--- config.mk ---
export PLATFORM = ihp-sg13g2
export DESIGN_NAME = led_strip_driver_flat
export DESIGN_NICKNAME = d
export VERILOG_FILES = /design/src/rtl/led_strip_if.sv /design/src/rtl/led_strip_driver.sv /design/src/flat_wrapper.sv
export SDC_FILE = /design/constraint.sdc
export NUM_CORES = 1
export LEC_CHECK = 0
export BUFFER_PORTS_ARGS = -buffer_cell sg13g2_buf_2
export CAP_MARGIN = 0
export CORE_ASPECT_RATIO = 1.1
export CORE_UTILIZATION = 42
export CTS_CLUSTER_SIZE = 6
export DETAILED_ROUTE_END_ITERATION = 8
export GPL_ROUTABILITY_DRIVEN = 0
export PLACE_DENSITY_LB_ADDON = 0.2
export SLEW_MARGIN = 20
export SYNTH_ARGS = -nofsm -noshare
export SYNTH_HDL_FRONTEND = slang
export SYNTH_SLANG_ARGS = --single-unit
--- constraint.sdc ---
create_clock -name clk -period 3.05 [get_ports clk]
set_input_delay 0.915 -clock clk [delete_from_list [all_inputs] [get_ports clk]]
set_output_delay 0.915 -clock clk [all_outputs]
set_load 0.005 [all_outputs]
--- src/rtl/led_strip_if.sv ---
// Bundle of the visualizer-facing inputs and the strip-facing outputs of led_strip_driver.
// The master side drives frame data; the slave side is the driver itself.
interface led_strip_if #(
    parameter int LEDS    = 50,
    parameter int BIN_QTY = 12
);
    localparam int CW = $clog2(LEDS);

    logic [BIN_QTY-1:0][23:0]   rgb;
    logic [BIN_QTY-1:0][CW-1:0] LEDCounts;
    logic                       data_v;
    logic                       dout;
    logic                       busy;
    logic                       done;
    logic                       dropped;

    modport master (
        output rgb, LEDCounts, data_v,
        input  dout, busy, done, dropped
    );

    modport slave (
        input  rgb, LEDCounts, data_v,
        output dout, busy, done, dropped
    );
endinterface

--- src/rtl/led_strip_driver.sv ---
// Expands one frame of per-bin colours/counts into LEDS pixels and drives a
// WS2812-style single-wire bitstream, followed by a low latch gap.
module led_strip_driver #(
    parameter int LEDS    = 50,
    parameter int BIN_QTY = 12,
    parameter int TBIT    = 13,
    parameter int T0H     = 4,
    parameter int T1H     = 8,
    parameter int TRST    = 500
) (
    input  logic       clk,
    input  logic       rst,
    led_strip_if.slave bus
);
    localparam int CW   = $clog2(LEDS);
    localparam int PW   = $clog2(LEDS + 1);
    localparam int BW   = $clog2(BIN_QTY + 1);
    localparam int TMAX = (TBIT > TRST) ? TBIT : TRST;
    localparam int TW   = $clog2(TMAX + 1);

    localparam logic [TW-1:0] TBIT_LAST = TW'(TBIT - 1);
    localparam logic [TW-1:0] TRST_LAST = TW'(TRST - 1);
    localparam logic [TW-1:0] T0H_W     = TW'(T0H);
    localparam logic [TW-1:0] T1H_W     = TW'(T1H);
    localparam logic [PW-1:0] PIX_LAST  = PW'(LEDS - 1);

    typedef enum logic [1:0] {IDLE, SEND, LATCH} state_t;

    state_t                     state_q, state_d;
    logic [BIN_QTY-1:0][23:0]   rgb_q, rgb_d;
    logic [BIN_QTY-1:0][CW-1:0] cnt_q, cnt_d;
    logic [BW-1:0]              bin_q, bin_d;
    logic [CW-1:0]              left_q, left_d;
    logic [PW-1:0]              pix_q, pix_d;
    logic [4:0]                 bit_q, bit_d;
    logic [TW-1:0]              tmr_q, tmr_d;
    logic                       dout_q, dout_d;
    logic                       busy_q, busy_d;
    logic                       done_q, done_d;
    logic                       dropped_q, dropped_d;

    logic [BW-1:0] eff_bin;
    logic [CW-1:0] eff_left;
    logic          found;
    logic [23:0]   colour;
    logic [23:0]   wire_word;
    logic          cur_bit;
    logic [TW-1:0] tmr_inc;

    // Resolve the bin feeding the current pixel, skipping exhausted or empty bins.
    always_comb begin
        eff_bin  = BW'(BIN_QTY);
        eff_left = '0;
        found    = 1'b0;
        colour   = '0;
        for (int i = 0; i < BIN_QTY; i++) begin
            if (!found) begin
                if (BW'(i) == bin_q && left_q != '0) begin
                    eff_bin  = BW'(i);
                    eff_left = left_q;
                    found    = 1'b1;
                    colour   = rgb_q[i];
                end else if (BW'(i) > bin_q && cnt_q[i] != '0) begin
                    eff_bin  = BW'(i);
                    eff_left = cnt_q[i];
                    found    = 1'b1;
                    colour   = rgb_q[i];
                end
            end
        end
        wire_word = {colour[15:8], colour[23:16], colour[7:0]};
        cur_bit   = wire_word[bit_q];
        tmr_inc   = tmr_q + TW'(1);
    end

    always_comb begin
        state_d   = state_q;
        rgb_d     = rgb_q;
        cnt_d     = cnt_q;
        bin_d     = bin_q;
        left_d    = left_q;
        pix_d     = pix_q;
        bit_d     = bit_q;
        tmr_d     = tmr_q;
        dout_d    = 1'b0;
        done_d    = 1'b0;
        dropped_d = 1'b0;
        case (state_q)
            IDLE: begin
                if (bus.data_v) begin
                    rgb_d   = bus.rgb;
                    cnt_d   = bus.LEDCounts;
                    bin_d   = '0;
                    left_d  = bus.LEDCounts[0];
                    pix_d   = '0;
                    bit_d   = 5'd23;
                    tmr_d   = '0;
                    dout_d  = 1'b1;
                    state_d = SEND;
                end
            end
            SEND: begin
                dropped_d = bus.data_v;
                if (tmr_q == TBIT_LAST) begin
                    tmr_d = '0;
                    if (bit_q == 5'd0) begin
                        bit_d  = 5'd23;
                        pix_d  = pix_q + PW'(1);
                        bin_d  = eff_bin;
                        left_d = found ? eff_left - CW'(1) : '0;
                        if (pix_q == PIX_LAST) begin
                            state_d = LATCH;
                        end else begin
                            dout_d = 1'b1;
                        end
                    end else begin
                        bit_d  = bit_q - 5'd1;
                        dout_d = 1'b1;
                    end
                end else begin
                    // dout is registered, so decide the level of the upcoming cycle.
                    tmr_d  = tmr_inc;
                    dout_d = tmr_inc < (cur_bit ? T1H_W : T0H_W);
                end
            end
            LATCH: begin
                dropped_d = bus.data_v;
                if (tmr_q == TRST_LAST) begin
                    tmr_d   = '0;
                    done_d  = 1'b1;
                    state_d = IDLE;
                end else begin
                    tmr_d = tmr_inc;
                end
            end
            default: state_d = IDLE;
        endcase
        busy_d = (state_d != IDLE);
    end

    always_ff @(posedge clk) begin
        if (rst) begin
            state_q   <= IDLE;
            rgb_q     <= '0;
            cnt_q     <= '0;
            bin_q     <= '0;
            left_q    <= '0;
            pix_q     <= '0;
            bit_q     <= '0;
            tmr_q     <= '0;
            dout_q    <= 1'b0;
            busy_q    <= 1'b0;
            done_q    <= 1'b0;
            dropped_q <= 1'b0;
        end else begin
            state_q   <= state_d;
            rgb_q     <= rgb_d;
            cnt_q     <= cnt_d;
            bin_q     <= bin_d;
            left_q    <= left_d;
            pix_q     <= pix_d;
            bit_q     <= bit_d;
            tmr_q     <= tmr_d;
            dout_q    <= dout_d;
            busy_q    <= busy_d;
            done_q    <= done_d;
            dropped_q <= dropped_d;
        end
    end

    assign bus.dout    = dout_q;
    assign bus.busy    = busy_q;
    assign bus.done    = done_q;
    assign bus.dropped = dropped_q;
endmodule

--- src/flat_wrapper.sv ---
// flat-port wrapper written by rule: the top's interface ports become plain ports
module led_strip_driver_flat 
#(
    parameter int LEDS    = 50,
    parameter int BIN_QTY = 12,
    parameter int TBIT    = 13,
    parameter int T0H     = 4,
    parameter int T1H     = 8,
    parameter int TRST    = 500
)
  (clk, rst, bus_rgb, bus_LEDCounts, bus_data_v, bus_dout, bus_busy, bus_done, bus_dropped);
  led_strip_if #(.LEDS(LEDS), .BIN_QTY(BIN_QTY)) bus_i ();
  input  logic clk;
  input  logic rst;
  input wire logic [$bits(bus_i.rgb)-1:0] bus_rgb;
  input wire logic [$bits(bus_i.LEDCounts)-1:0] bus_LEDCounts;
  input wire logic [$bits(bus_i.data_v)-1:0] bus_data_v;
  output wire logic [$bits(bus_i.dout)-1:0] bus_dout;
  output wire logic [$bits(bus_i.busy)-1:0] bus_busy;
  output wire logic [$bits(bus_i.done)-1:0] bus_done;
  output wire logic [$bits(bus_i.dropped)-1:0] bus_dropped;
  assign bus_i.rgb = bus_rgb;
  assign bus_i.LEDCounts = bus_LEDCounts;
  assign bus_i.data_v = bus_data_v;
  assign bus_dout = bus_i.dout;
  assign bus_busy = bus_i.busy;
  assign bus_done = bus_i.done;
  assign bus_dropped = bus_i.dropped;
  led_strip_driver #(.LEDS(LEDS), .BIN_QTY(BIN_QTY), .TBIT(TBIT), .T0H(T0H), .T1H(T1H), .TRST(TRST)) u_core (.clk(clk), .rst(rst), .bus(bus_i));
endmodule
After elaboration in Yosys (flattened, before gate mapping)
Index checks and enable logic that the tools add are counted.
{ "classes": {"bitwise": 2, "reduce_logical": 48, "n_lt_le_gt_ge": 13, "shifts": 0, "mux": 172, "n_div": 0, "n_eq_ne": 19, "n_mul": 0, "add_sub_neg": 4} }
{ "ops": {"columns": ["operator", "n"], "rows": [
  ["$mux W24", 34],
  ["$mux W6", 41],
  ["$mux W4", 38],
  ["$reduce_bool A6 Y1", 12],
  ["$mux W1", 40],
  ["$mux W9", 3],
  ["$pmux W9 S3", 1],
  ["$pmux W6 S2", 2],
  ["$logic_and A1 B1 Y1", 23],
  ["$eq A3 B4 Y1 const A", 4],
  ["$eq A4 B4 Y1 const A", 4],
  ["$gt A3 B4 Y1 const A", 4],
  ["$gt A4 B4 Y1 const A", 4],
  ["$mux W5", 3],
  ["$mux W2", 5],
  ["$pmux W5 S2", 1],
  ["$add A9 B1 Y9 const B", 1],
  ["$eq A9 B4 Y1 const B", 1],
  ["$eq A9 B9 Y1 const B", 1],
  ["$lt A9 B9 Y1", 1],
  ["$eq A2 B4 Y1 const A", 2],
  ["$gt A2 B4 Y1 const A", 2],
  ["$pmux W4 S2", 1],
  ["$add A6 B1 Y6 const B", 1],
  ["23 further kinds", 29]
]} }
{ "totals": {"input_bits": 363, "out_inout_bits": 4, "wordCells": 291, "romBits": 0, "ramBits": 0, "latchBits": 0, "memories": 0, "register_bits": 390} }

Longest topological paths before layout
Gate-level depths: netlist of the first run.
{ "depth": {"ltp_word": 42, "ltp_mapped": 18, "ltp_nobuf": 11} }

Worst setup path before layout of the first run
OpenSTA, ideal clock, no wires.
{ "synth_timing": {"kind": "flip-flop to flip-flop", "start": "register u_core.left_q[0]", "end": "register u_core.dout_q, in the netlist u_core.bus.dout", "period_less_slack_ps": 2137, "setup_ps": 116, "path_slack_ps": 913, "required_time_ps": 2934, "stages_incl_launch_ff": 18, "arrival_time_ps": 2021, "path_cell_list": "dfrbpq_1 -> buf_16 -> nor4_2 -> buf_4 -> nand3_1 -> buf_4 -> a221oi_1 -> buf_4 -> nand3b_1 -> buf_4 -> nor4_2 -> buf_4 -> a22oi_1 -> and3_1 -> or3_1 -> and2_1 -> a221oi_1 -> or3_1"} }
{ "synth_via": {"elab_chain_len": 42, "elab_cells_between_ends": 74, "cone_classes": "1 x order compare; 60 x mux; 13 x reduce/logical"} }
{ "synth_rtl": {"columns": ["element", "line_no", "rtl"], "rows": [
  ["from (decl)", "led_strip_driver.sv:33", "logic [CW-1:0] left_q, left_d;"],
  ["from (signal assigned)", "led_strip_driver.sv:160", "left_q <= left_d;"],
  ["$reduce_bool A6 Y1 *", "led_strip_driver.sv:58", "if (BW'(i) == bin_q && left_q != '0) begin"],
  ["$logic_and A1 B1 Y1", "led_strip_driver.sv:58", null],
  ["$mux W24", "led_strip_driver.sv:58", null],
  ["$mux W24", "led_strip_driver.sv:63", "end else if (BW'(i) > bin_q && cnt_q[i] != '0) begin"],
  ["$mux W24", "led_strip_driver.sv:58", null],
  ["$mux W24", "led_strip_driver.sv:57", "if (!found) begin"],
  ["$mux W24", "led_strip_driver.sv:63", null],
  ["$mux W24", "led_strip_driver.sv:58", null],
  ["[26 not listed]", null, null],
  ["$mux W24", "led_strip_driver.sv:58", null],
  ["$mux W24 *", "led_strip_driver.sv:57", null],
  ["$bmux W1 S5 *", "led_strip_driver.sv:72", "cur_bit = wire_word[bit_q];"],
  ["$mux W1 (not written as such) *", "led_strip_driver.sv:72", null],
  ["$mux W4 *", "led_strip_driver.sv:123", "dout_d = tmr_inc < (cur_bit ? T1H_W : T0H_W);"],
  ["$lt A9 B9 Y1 *", "led_strip_driver.sv:123", null],
  ["$mux W1 *", "led_strip_driver.sv:104", "if (tmr_q == TBIT_LAST) begin"],
  ["$pmux W1 S2 *", "led_strip_driver.sv:88", "case (state_q)"],
  ["to (signal assigned)", "led_strip_driver.sv:164", "dout_q <= dout_d;"],
  ["to (decl)", "led_strip_driver.sv:37", "logic dout_q, dout_d;"]
]} }
Every way passes the cells marked *; elsewhere a longest branch is shown, timed or not. The select of a mux whose other input is x is not followed.
A chain may end at the register's enable or synchronous reset.

Worst setup path after layout of the first run
{ "layout_timing": {"start": "register u_core.cnt_q[17] in the netlist's numbering", "end": "register u_core.dout_q, in the netlist u_core.bus.dout"} }
{ "layout_via": {"elab_chain_len": 38, "elab_cells_between_ends": 49, "cone_classes": "1 x order compare; 46 x mux; 2 x reduce/logical"} }
{ "layout_rtl": {"columns": ["element", "line_no", "rtl"], "rows": [
  ["from (decl)", "led_strip_driver.sv:31", "logic [BIN_QTY-1:0][CW-1:0] cnt_q, cnt_d;"],
  ["from (signal assigned)", "led_strip_driver.sv:158", "cnt_q <= cnt_d;"],
  ["$reduce_bool A6 Y1 *", "led_strip_driver.sv:63", null],
  ["$logic_and A1 B1 Y1 *", "led_strip_driver.sv:63", null],
  ["$mux W24", "led_strip_driver.sv:63", null],
  ["$mux W24", "led_strip_driver.sv:58", null],
  ["$mux W24", "led_strip_driver.sv:57", null],
  ["$mux W24", "led_strip_driver.sv:63", null],
  ["$mux W24", "led_strip_driver.sv:58", null],
  ["$mux W24", "led_strip_driver.sv:57", null],
  ["[22 not listed]", null, null],
  ["$mux W24", "led_strip_driver.sv:58", null],
  ["$mux W24 *", "led_strip_driver.sv:57", null],
  ["$bmux W1 S5 *", "led_strip_driver.sv:72", null],
  ["$mux W1 (not written as such) *", "led_strip_driver.sv:72", null],
  ["$mux W4 *", "led_strip_driver.sv:123", null],
  ["$lt A9 B9 Y1 *", "led_strip_driver.sv:123", null],
  ["$mux W1 *", "led_strip_driver.sv:104", null],
  ["$pmux W1 S2 *", "led_strip_driver.sv:88", null]
]} }
Marks and branches as above.

==> out/results.ini, run 1 <==
[sta]
final.setup.worst_slack_ns=0.2687
timing.fmax_ghz=0.3595
worstMarginPinSlew_ns=0.5746
finalWorstPathRequiredPeriod_ns=2.781
finalSetupTns_ns=0
setup-violations-final=0
rsz0062_at_grt=false
final.period_utilization_pct=91.19
drv_slew=0
max_fanout_violation_count=1
hold_violations=0
relSlewSlack_pct=77.08
finClkSkew_ns=0.01061

[detailed_routing]
routed_length_on_metal2_um=51560
detail_route.first_pass.iterations=5
vias_per_cell=6.325
finalWirelength_um=105400
initialDrtViolationCount=1644
drtAntennaViolNets=0
routed-wl-metal4_um=7924
wl_per_cell_um=34.84
top_layer=Metal5
num_vias=19140
remaining_drc_errors=0
wl_metal3_um=45910

[cells_and_area]
antenna_cells_inserted=0
layout.cells.most_common_list=439 x a22oi_1, 390 x dfrbpq_1, 390 x tiehi
areaGrowthSynthToFinish_pct=28.03
final-instance-count-excl-fill=3026
postLayoutCoreUtil_pct=54.33
finalNetCount=3376
layout.cells.most_common=a22oi_1
final_layout_size_suffix_gt1_share_pct=16.66

[floorplan]
design.portCount=367
die-width_um=312.4
core_box_area_um2=83750
chipHeight_um=340.1
initial_core_util_pct=42.44
n_tap_cell=0
core_rows=80
dieArea_um2=106200

[synth]
synthesis.yosys.warnings=1
synth_sequential_area_ratio_pct=53.78
synth_top_area_cell=dfrbpq_1
synthesis.area_um2=35540
synthesis.instances=2183
flop_and_latch_count_out_of_synthesis=390
synth_ff_type=dfrbpq_1
synthTopCellsByArea=dfrbpq_1 54%, a22oi_1 13%, inv_1 5.9%, buf_1 3.2%, a221oi_1 3.0%
synth_top_cell_area_share_pct=53.78
yosys.cell_types.count=39
syn-mean-instance-area_um2=16.28

[critical_path]
timing.critical_path.buf_inv=1
critPathMaxStageDelay_ns=0.39
cp_cell_sequence=nor4_1, a221oi_1, a221oi_1, nand3b_1, buf_1, nor2b_1, a22oi_1, and4_2, a21oi_1, nand4_1, o21ai_1, or3_1
timing.critical_path.to_type=flop
worst_path_max_delay_cell=nand3b_1
r2r-start=u_core.cnt_q[17]
r2r_cells=12
critical_path.top_delay_family=simple AND/OR/NAND/NOR gates
crit_reg_reg_endpoint=u_core.bus.dout
worst_ep_required_time_ns=3.26
crit_arrival_ns=2.99
start_kind=flop
ff2ff_setup_slack_ns=0.27
biggest_fanout_along_the_worst_timing_path=8
path_class=flop to flop
critPathMostFrequentCell=a221oi_1

[cts]
numCtsBuffers=82
htree_levels=4
clk_transition_reported_paths_ns=0.02
number_of_buffers_inserted_to_repair_setup_after_cts=0
number_of_buffers_between_clock_root_and_the_deepest_sink=3
worst_skew_pair.late_latency_ns=0.33
cts_root_buf=buf_16
holdBufCountCts=0
numClockSinks=390
ctsResizeCount=0
cts_tree=done

[run_status]
failed_checks=max-fanout violations
outcome=complete, but fails checks

[placement]
place_ws_ns=0.3360
numPlacedInstances=2929
place.port_buffers=366
dp_hpwl_um=87350

[global_routing]
globalRouteOverflowTotal=0
grt_antenna_before_repair=0
groute.usage.overall_pct=12.70
grt_first_pass_wirelength_um=151100
grt_pass1_vias=19170
grt_max_degree=17

[power]
vdd_ir_drop_max_mv=8.448
power.density_nw_per_um2=340.7
power.static_leakage_uw=2.655
totalPowerFinal_uw=15500

[worst_hold_path]
worstHoldPathCells=2
min_to=u_core.rgb_q[135]
worstHoldStart=u_core.rgb_q[135]
min_path_type=flop to flop

[job]
max_cap_viol_count=0

==> flip-flops by register name (all words and copies together) (netlist names) <==
signal and count:
u_core.rgb_q 288, u_core.cnt_q 66, u_core.tmr_q 9, u_core.left_q 6, u_core.pix_q 6, u_core.bit_q 5, u_core.bin_q 4, u_core.state_q 2
u_core.bus.busy 1, u_core.bus.done 1, u_core.bus.dout 1, u_core.bus.dropped 1
==> tightest hold or removal path, stage by stage, from the launching register on <==
cell,delay (ns)
dfrbpq_1,0.17
a22oi_1,0.08
inv_1,0.03
==> power by group <==
| part | switching (uW) | internal [uW] |
|---|---|---|
| Combinational | 947 | 497 |
| Sequential | 198 | 7360 |
| Clock | 1890 | 4600 |
| Total | 3040 | 12500 |
==> metal layers <==
metal | global-route usage [%] | vias up
Metal5 | 0 | -
Metal1 | - | 9256
Metal2 | 31.24 | 8969
Metal4 | 0.9047 | 8
Metal3 | 19.82 | 906
==> worst max-delay path by stage <==
stage | startpoint | endpoint | slack [ns] | cells after the start
floorplan | u_core.left_q[0] | u_core.bus.dout | 0.91 | 17
global placement | u_core.bin_q[2] | u_core.bus.dout | 0.40 | 12
detailed placement | u_core.cnt_q[17] | u_core.bus.dout | 0.34 | 12
CTS | u_core.cnt_q[17] | u_core.left_q[1] | 0.35 | 9
global route | u_core.cnt_q[17] | u_core.bus.dout | 0.04 | 12
finish | u_core.cnt_q[17] | u_core.bus.dout | 0.27 | 12
==> area by class of cell <==
type | instances | area, um2
tie | 390 | 2830
clock buffer | 97 | 4400
timing repair buffer | 588 | 5010
inverter | 384 | 2090
multi-input combinational | 1177 | 12070
sequential | 390 | 19110
fill | 4671 | 38250
==> cells in the mapped netlist, types with 5 or more instances <==
cell type  count
and2_1        31
inv_1        384
nor4_1        18
a21oi_1       76
nor4_2         6
a221oi_1      73
nand3b_1       7
a21o_1        21
and3_1         7
o21ai_1       80
or4_1          7
nor2b_1       15
or3_1          5
buf_8         17
nand2_1      112
and4_1         9
nor2_1        76
a22oi_1      439
buf_2         32
buf_4         25
nor3_1        42
dfrbpq_1     390
buf_1        155
nand3_1       67
nand2b_1      19
nand4_1       27
xnor2_1        5
or2_1         13
==> cell families after synthesis <==
group | share of synthesized area (%)
compound gates | 21.16
buf+inv | 12.27
simple gates | 12.19
flops | 53.78
xor+xnor | 0.3677
mux | 0.2043
other cells | 0.02043
==> through the flow <==
step / hold WS, ns / area (um2)
6_report: 0.3180 / 45510
5_1_grt: 0.3296 / 45510
4_1_cts: 0.3096 / 45510
3_5_place_dp: 0.3017 / 41110
3_3_place_gp: 0.2975 / 41110
2_1_floorplan: 0.2831 / 38370
No activity file was read; power rests on OpenSTA's default activity.
==> run 2, diff against run 1 <==
ABC_AREA = 1   (was default)
CORE_UTILIZATION = 35   (was 42)
==> run 2 against run 1 <==
The flow still finishes with violations (max-fanout violations). Flip-flop and latch count did not move. Global-route usage fell by 1.9 points. Combinational power decreased by 6%. Total power decreased by 0.64%. Register-to-register slack got worse by 0.03 ns. Sequential share of layout area down 1.4 points. Utilization shrank 8.9 points. Sequential power hardly changed. Critical path depth rose by 12. Setup slack got worse by 0.028 ns. Critical endpoint unchanged. Largest power group unchanged.
==> out/results.ini, run 2 <==
[worst_hold_path]
worstHoldPathCells=2  ; unchanged
min_path_type=flop to flop

[synth]
synth_top_cell_area_share_pct=52.09  ; -1.7 points
synthTopCellsByArea=dfrbpq_1 52%, nand2_1 11%, o21ai_1 10%, inv_1 6.2%, nand3_1 3.5%
syn-mean-instance-area_um2=14.39  ; -12%
synthesis.yosys.warnings=1  ; unchanged
synthesis.area_um2=36680  ; +3.2%
synth_top_area_cell=dfrbpq_1
flop_and_latch_count_out_of_synthesis=390  ; unchanged
yosys-top-cells-count=545 x nand2_1, 416 x inv_1, 406 x o21ai_1
yosys.cell_count.top_type=nand2_1
synth_sequential_area_ratio_pct=52.09  ; -1.7 points
yosys.cell_types.count=33  ; -15%
synth_ff_type=dfrbpq_1
synthesis.instances=2549  ; +17%

[sta]
hold_violations=0  ; unchanged
finalWorstPathRequiredPeriod_ns=2.810  ; +0.02850 ns
finClkSkew_ns=0.01048  ; -0.0001297 ns
drv_slew=0  ; unchanged
timing.fmax_ghz=0.3559  ; -1.0%
rsz0062_at_grt=false
relSlewSlack_pct=77.33  ; +0.24 points
max_fanout_violation_count=1  ; unchanged
worstMarginPinSlew_ns=0.5685  ; -0.006091 ns
final.period_utilization_pct=92.12  ; +0.93 points
final.setup.worst_slack_ns=0.2402  ; -0.02849 ns
setup-violations-final=0  ; unchanged

[cts]
cts_root_buf=buf_16
numCtsBuffers=82  ; unchanged
htree_levels=4  ; unchanged
numClockSinks=390  ; unchanged
clk_transition_reported_paths_ns=0.02  ; about the same
worst_skew_pair.late_latency_ns=0.33  ; about the same
cts_tree=done
number_of_buffers_between_clock_root_and_the_deepest_sink=3  ; unchanged

[cells_and_area]
final-instance-count-excl-fill=3439  ; +14%
layout_top_registers=u_core.rgb_q: 288 flops, u_core.cnt_q: 66 flops, u_core.tmr_q: 9 flops
largest_register_by_flop_count=u_core.rgb_q
layout.cells.most_common=nand2_1
areaGrowthSynthToFinish_pct=28.33
postLayoutCellArea_um2=47070  ; +3.4%
layout.cells.most_common_list=543 x nand2_1, 416 x inv_1, 406 x o21ai_1
antenna_cells_inserted=0  ; unchanged
largest_register_ff_count=288  ; unchanged
final_layout_size_suffix_gt1_share_pct=16.11  ; -0.55 points
finalNetCount=3789  ; +12%

[critical_path]
crit_arrival_ns=3.02  ; +0.03 ns
critPathMaxStageDelay_ns=0.25  ; -0.14 ns
timing.critical_path.buf_inv=2  ; +1
biggest_fanout_along_the_worst_timing_path=8  ; unchanged
timing.critical_path.to_type=flop
critPathMostFrequentCell=nand2_2
critical_path_depth_in_cells=24  ; +12
start_kind=flop
worst_path_max_delay_cell=dfrbpq_1
worst_ep_required_time_ns=3.26  ; about the same
path_class=flop to flop
r2r_cells=24  ; +12
ff2ff_setup_slack_ns=0.24  ; -0.03 ns
cp_cell_sequence=nor2_2, nand2_2, nor2_2, nand2_2, nand2_2, a21oi_1, buf_1, buf_1, nand2_1, nand2_1, nor2_1, nand2_1, nor2_1, nand3_1, nor2_1, a21oi_1, nor2_2, nand3_1, nand2_2, nand2_2, nand3_1, nand2_1, nand2_2, a21oi_2
critical_path.top_delay_family=simple AND/OR/NAND/NOR gates

[detailed_routing]
vias_per_cell=5.433  ; -14%
routed-wl-metal4_um=2923  ; -63%
top_layer=Metal5
finalWirelength_um=108800  ; +3.2%
detail_route.first_pass.iterations=5  ; unchanged
num_vias=18690  ; -2.4%
initialDrtViolationCount=1119  ; -32%
remaining_drc_errors=0  ; unchanged
wl_metal3_um=57760  ; +26%
wl_per_cell_um=31.63  ; -9.2%
routed_length_on_metal2_um=47710  ; -7.5%
drtAntennaViolNets=0  ; unchanged

[floorplan]
die-width_um=343.7  ; +10%
dieArea_um2=128700  ; +21%
design.portCount=367  ; unchanged
chipHeight_um=374.5  ; +10%
core_box_area_um2=103700  ; +24%
n_tap_cell=0  ; unchanged
core_rows=89  ; +11%
initial_core_util_pct=35.38  ; -7.1 points

[job]
max_cap_viol_count=0  ; unchanged

[placement]
placed_area_um2=42600  ; +3.6%
numPlacedInstances=3337  ; +14%
place_ws_ns=-0.1471  ; -0.4832 ns
place.port_buffers=366  ; unchanged
dp_hpwl_um=91890  ; +5.2%

[power]
totalPowerFinal_uw=15400  ; -0.64%
power.density_nw_per_um2=327.3  ; -3.9%
vdd_ir_drop_max_mv=22.46  ; +170%
power.static_leakage_uw=3.773  ; +42%

[global_routing]
grt_max_degree=17  ; unchanged
globalRouteOverflowTotal=0  ; unchanged
grt_antenna_before_repair=1  ; +1
groute.usage.overall_pct=10.80  ; -1.9 points
grt_pass1_vias=20160  ; +5.1%
grt_first_pass_wirelength_um=155700  ; +3.1%

[run_status]
outcome=complete, but fails checks
failed_checks=max-fanout violations

-- run 2: metal layers --
layer / vias up / global-route usage, %
Metal5: - / 0.09088
Metal4: 17 / 0.04187
Metal3: 420 / 20.80
Metal2: 8474 / 22.18
Metal1: 9774 / -
-- run 2: area by class of cell --
class | instances | area [um2]
Fill cell | 6409 | 56600
Sequential cell | 390 | 19110
Clock buffer | 97 | 4400
Tie cell | 390 | 2830
Timing Repair Buffer | 567 | 4890
Inverter | 427 | 2366
Multi-Input combinational cell | 1568 | 13480
-- run 2: metrics by stage --
step | hold slack [ns] | util, % | setup TNS [ns]
after floorplan | 0.2657 | - | 0
after global placement | 0.2778 | 41.09 | -0.02792
after detailed placement | 0.2792 | 41.09 | -0.1471
after CTS | 0.2864 | 45.34 | 0
after global routing | 0.3003 | 45.40 | 0
final | 0.2870 | 45.40 | 0
-- run 2: where the power goes --
group	total, uW	switching, uW	internal (uW)
sequential	7540	182	7360
clock	6500	1890	4600
combinational	1360	909	455
-- run 2: repair_timing --
| action | 4_1_cts | 5_1_grt |
|---|---|---|
| setup buffers | 0 | 5 |
| cloned | 0 | 0 |
| pin swaps | 0 | 2 |
| resized for setup | 2 | 3 |
| setup endpoints to repair | 1 | 1 |
| hold buffers | 0 | 0 |
-- run 2: worst paths after layout --
kind,from,endpoint
max,u_core.bin_q[2],u_core.bus.dout
min,u_core.rgb_q[92],u_core.rgb_q[92]
max reg2reg,u_core.bin_q[2],u_core.bus.dout
min reg2reg,u_core.rgb_q[92],u_core.rgb_q[92]
-- run 2: worst min-delay path: stages (launching register included) --
cell      delay (ns)
dfrbpq_1        0.17
nand2_1         0.04
o21ai_1         0.04
-- run 2: logic make-up after synthesis --
kind of cell | Yosys count | synth area share (%)
flip-flops | 390 | 52.09
XOR/XNOR | 8 | 0.3166
other | 1 | 0.01979
AO/OA/AOI/OAI | 552 | 14.25
buffers and inverters | 590 | 11.21
AND/OR/NAND/NOR | 1008 | 22.12
==> run 3, diff against run 2 <==
ABC_CLOCK_PERIOD_IN_PS = 3050   (was default)
PLACE_DENSITY_LB_ADDON = 0.05   (was 0.2)
==> run 3 against run 2 <==
The flow still finishes with violations (max-fanout violations). Global-route usage up 0.12 points. Register-to-register slack about the same. Die area unchanged. Clock power about the same. Routed wire length up 0.34%. Clock skew down 0.0046 ns. Combinational power about the same. Critical endpoint unchanged. Largest power group unchanged.
==> out/results.ini, run 3 (same netlist as run 2, synthesis figures left out) <==
[run_status]
outcome=complete, but fails checks
failed_checks=max-fanout violations

[detailed_routing]
wl_per_cell_um=31.57  ; -0.19%
remaining_drc_errors=0  ; unchanged
routed-wl-metal4_um=2063  ; -29%
drtAntennaViolNets=0  ; unchanged
top_layer=Metal4
vias_per_cell=5.363  ; -1.3%
finalWirelength_um=109100  ; +0.34%
detail_route.first_pass.iterations=4  ; -1
initialDrtViolationCount=791  ; -29%
routed_length_on_metal2_um=52980  ; +11%
wl_metal3_um=54100  ; -6.3%
num_vias=18540  ; -0.78%

[cts]
cts_tree=done
htree_levels=4  ; unchanged
clk_transition_reported_paths_ns=0.02  ; about the same
holdBufCountCts=0  ; unchanged
numClockSinks=390  ; unchanged
numCtsBuffers=82  ; unchanged
cts_root_buf=buf_16
number_of_buffers_between_clock_root_and_the_deepest_sink=3  ; unchanged
worst_skew_pair.late_latency_ns=0.33  ; about the same

[floorplan]
chipHeight_um=374.5  ; unchanged
initial_core_util_pct=35.38  ; unchanged
dieArea_um2=128700  ; unchanged
core_rows=89  ; unchanged
design.portCount=367  ; unchanged
n_tap_cell=0  ; unchanged
die-width_um=343.7  ; unchanged
core_box_area_um2=103700  ; unchanged

[critical_path]
start_kind=flop
ff2ff_setup_slack_ns=0.23  ; about the same
worst_path_max_delay_cell=nand3_1
critPathMaxStageDelay_ns=0.30  ; +0.05 ns
biggest_fanout_along_the_worst_timing_path=8  ; unchanged
r2r_cells=28  ; +17%
r2r-start=u_core.left_q[0]
critPathMostFrequentCell=nand2_1
worst_ep_required_time_ns=3.25  ; about the same
path_class=flop to flop
timing.critical_path.to_type=flop
crit_arrival_ns=3.02  ; about the same
crit_reg_reg_endpoint=u_core.bus.dout

[worst_hold_path]
min_to=u_core.rgb_q[65]
worstHoldPathCells=2  ; unchanged
worstHoldStart=u_core.rgb_q[65]
min_path_type=flop to flop

[sta]
final.period_utilization_pct=92.47  ; +0.34 points
timing.fmax_ghz=0.3546  ; -0.37%
final.setup.worst_slack_ns=0.2297  ; -0.01047 ns
drv_slew=0  ; unchanged
finalSetupTns_ns=0  ; unchanged
max_fanout_violation_count=1  ; unchanged
finClkSkew_ns=0.005915  ; -0.004561 ns
hold_violations=0  ; unchanged
setup-violations-final=0  ; unchanged
worstMarginPinSlew_ns=0.5334  ; -0.03515 ns
relSlewSlack_pct=78.73  ; +1.4 points
whs_ns=0.2846  ; -0.002381 ns
finalWorstPathRequiredPeriod_ns=2.820  ; +0.01047 ns

[power]
power.density_nw_per_um2=326.9  ; -0.11%
vdd_ir_drop_max_mv=7.248  ; -68%
totalPowerFinal_uw=15430  ; +0.20%
power.static_leakage_uw=3.748  ; -0.67%

[cells_and_area]
final_layout_size_suffix_gt1_share_pct=16.26  ; +0.15 points
largest_register_ff_count=288  ; unchanged
largest_register_by_flop_count=u_core.rgb_q
final-instance-count-excl-fill=3457  ; +0.52%
areaGrowthSynthToFinish_pct=28.72
layout_top_registers=u_core.rgb_q: 288 flops, u_core.cnt_q: 66 flops, u_core.tmr_q: 9 flops
layout.cells.most_common_list=544 x nand2_1, 416 x inv_1, 406 x o21ai_1
antenna_cells_inserted=0  ; unchanged
filler_cell_count=6512  ; +1.6%
layout.cells.most_common=nand2_1
finalNetCount=3807  ; +0.48%

[global_routing]
groute.usage.overall_pct=10.92  ; +0.12 points
grt_first_pass_wirelength_um=157400  ; +1.1%
grt_pass1_vias=20170  ; +0.065%
globalRouteOverflowTotal=0  ; unchanged
grt_antenna_before_repair=0  ; -1
grt_max_degree=17  ; unchanged

[placement]
dp_hpwl_um=92230  ; +0.38%
place_ws_ns=0.01244  ; +0.1596 ns
place.port_buffers=366  ; unchanged
numPlacedInstances=3356  ; +0.57%

[job]
max_cap_viol_count=0  ; unchanged

## run 3: cell count changes in the layout (fill, tap and decap cells not counted), moves of 2 or more
cell,delta
buf_2,+5
buf_8,-2
buf_1,+9
buf_4,+6
## run 3: layout make-up
class | instances | area (um2) | share of cell area [%]
clock buffer | 97 | 4400 | 9.320
multi-input combinational | 1568 | 13470 | 28.53
sequential | 390 | 19110 | 40.47
timing repair buffer | 585 | 5040 | 10.68
tie | 390 | 2830 | 5.995
inverter | 427 | 2366 | 5.012
## run 3: routing by layer
layer / track usage (%) / vias up
Metal3: 19.68 / 280
Metal1: - / 9829
Metal5: 0 / -
Metal4: 0.1804 / 0
Metal2: 24.08 / 8430
## run 3: repair_timing
item,in CTS,in global routing
pin swaps,1,0
setup endpoints to repair,1,1
setup buffers,2,2
gates resized for setup,0,7
## run 3: power by group
group          internal (uW)  switching, uW  total (uW)
registers               7360            158        7520
clock network           4600           1930        6530
logic                    468            915        1380
total                  12400           3000       15400
## run 3: worst max path at each step
stage | from | endpoint | slack, ns | cells after the start
after global placement | u_core.left_q[0] | u_core.bus.dout | 0.1 | 23
after floorplan | u_core.left_q[4] | u_core.bus.dout | 0.91 | 27
after global routing | u_core.left_q[0] | u_core.bus.dout | -0.01 | 24
after CTS | u_core.left_q[0] | u_core.bus.dout | 0.03 | 28
after detailed placement | u_core.left_q[0] | u_core.bus.dout | 0.01 | 23
final | u_core.left_q[0] | u_core.bus.dout | 0.23 | 28
## run 3: critical path, delay by kind of cell, from the launching register on
kind,cells,cell delay [ns]
buffers and inverters,7,0.87
AOI/OAI and AO/OA,2,0.14
and+or+nand+nor,19,1.42
DFF,1,0.25
## run 3: per-stage QoR
stage	cell area, um2	utilization (%)
6_report	47210	45.54
5_1_grt	47210	45.54
4_1_cts	47170	45.50
3_5_place_dp	42750	41.24
3_3_place_gp	42750	41.24
2_1_floorplan	39500	-
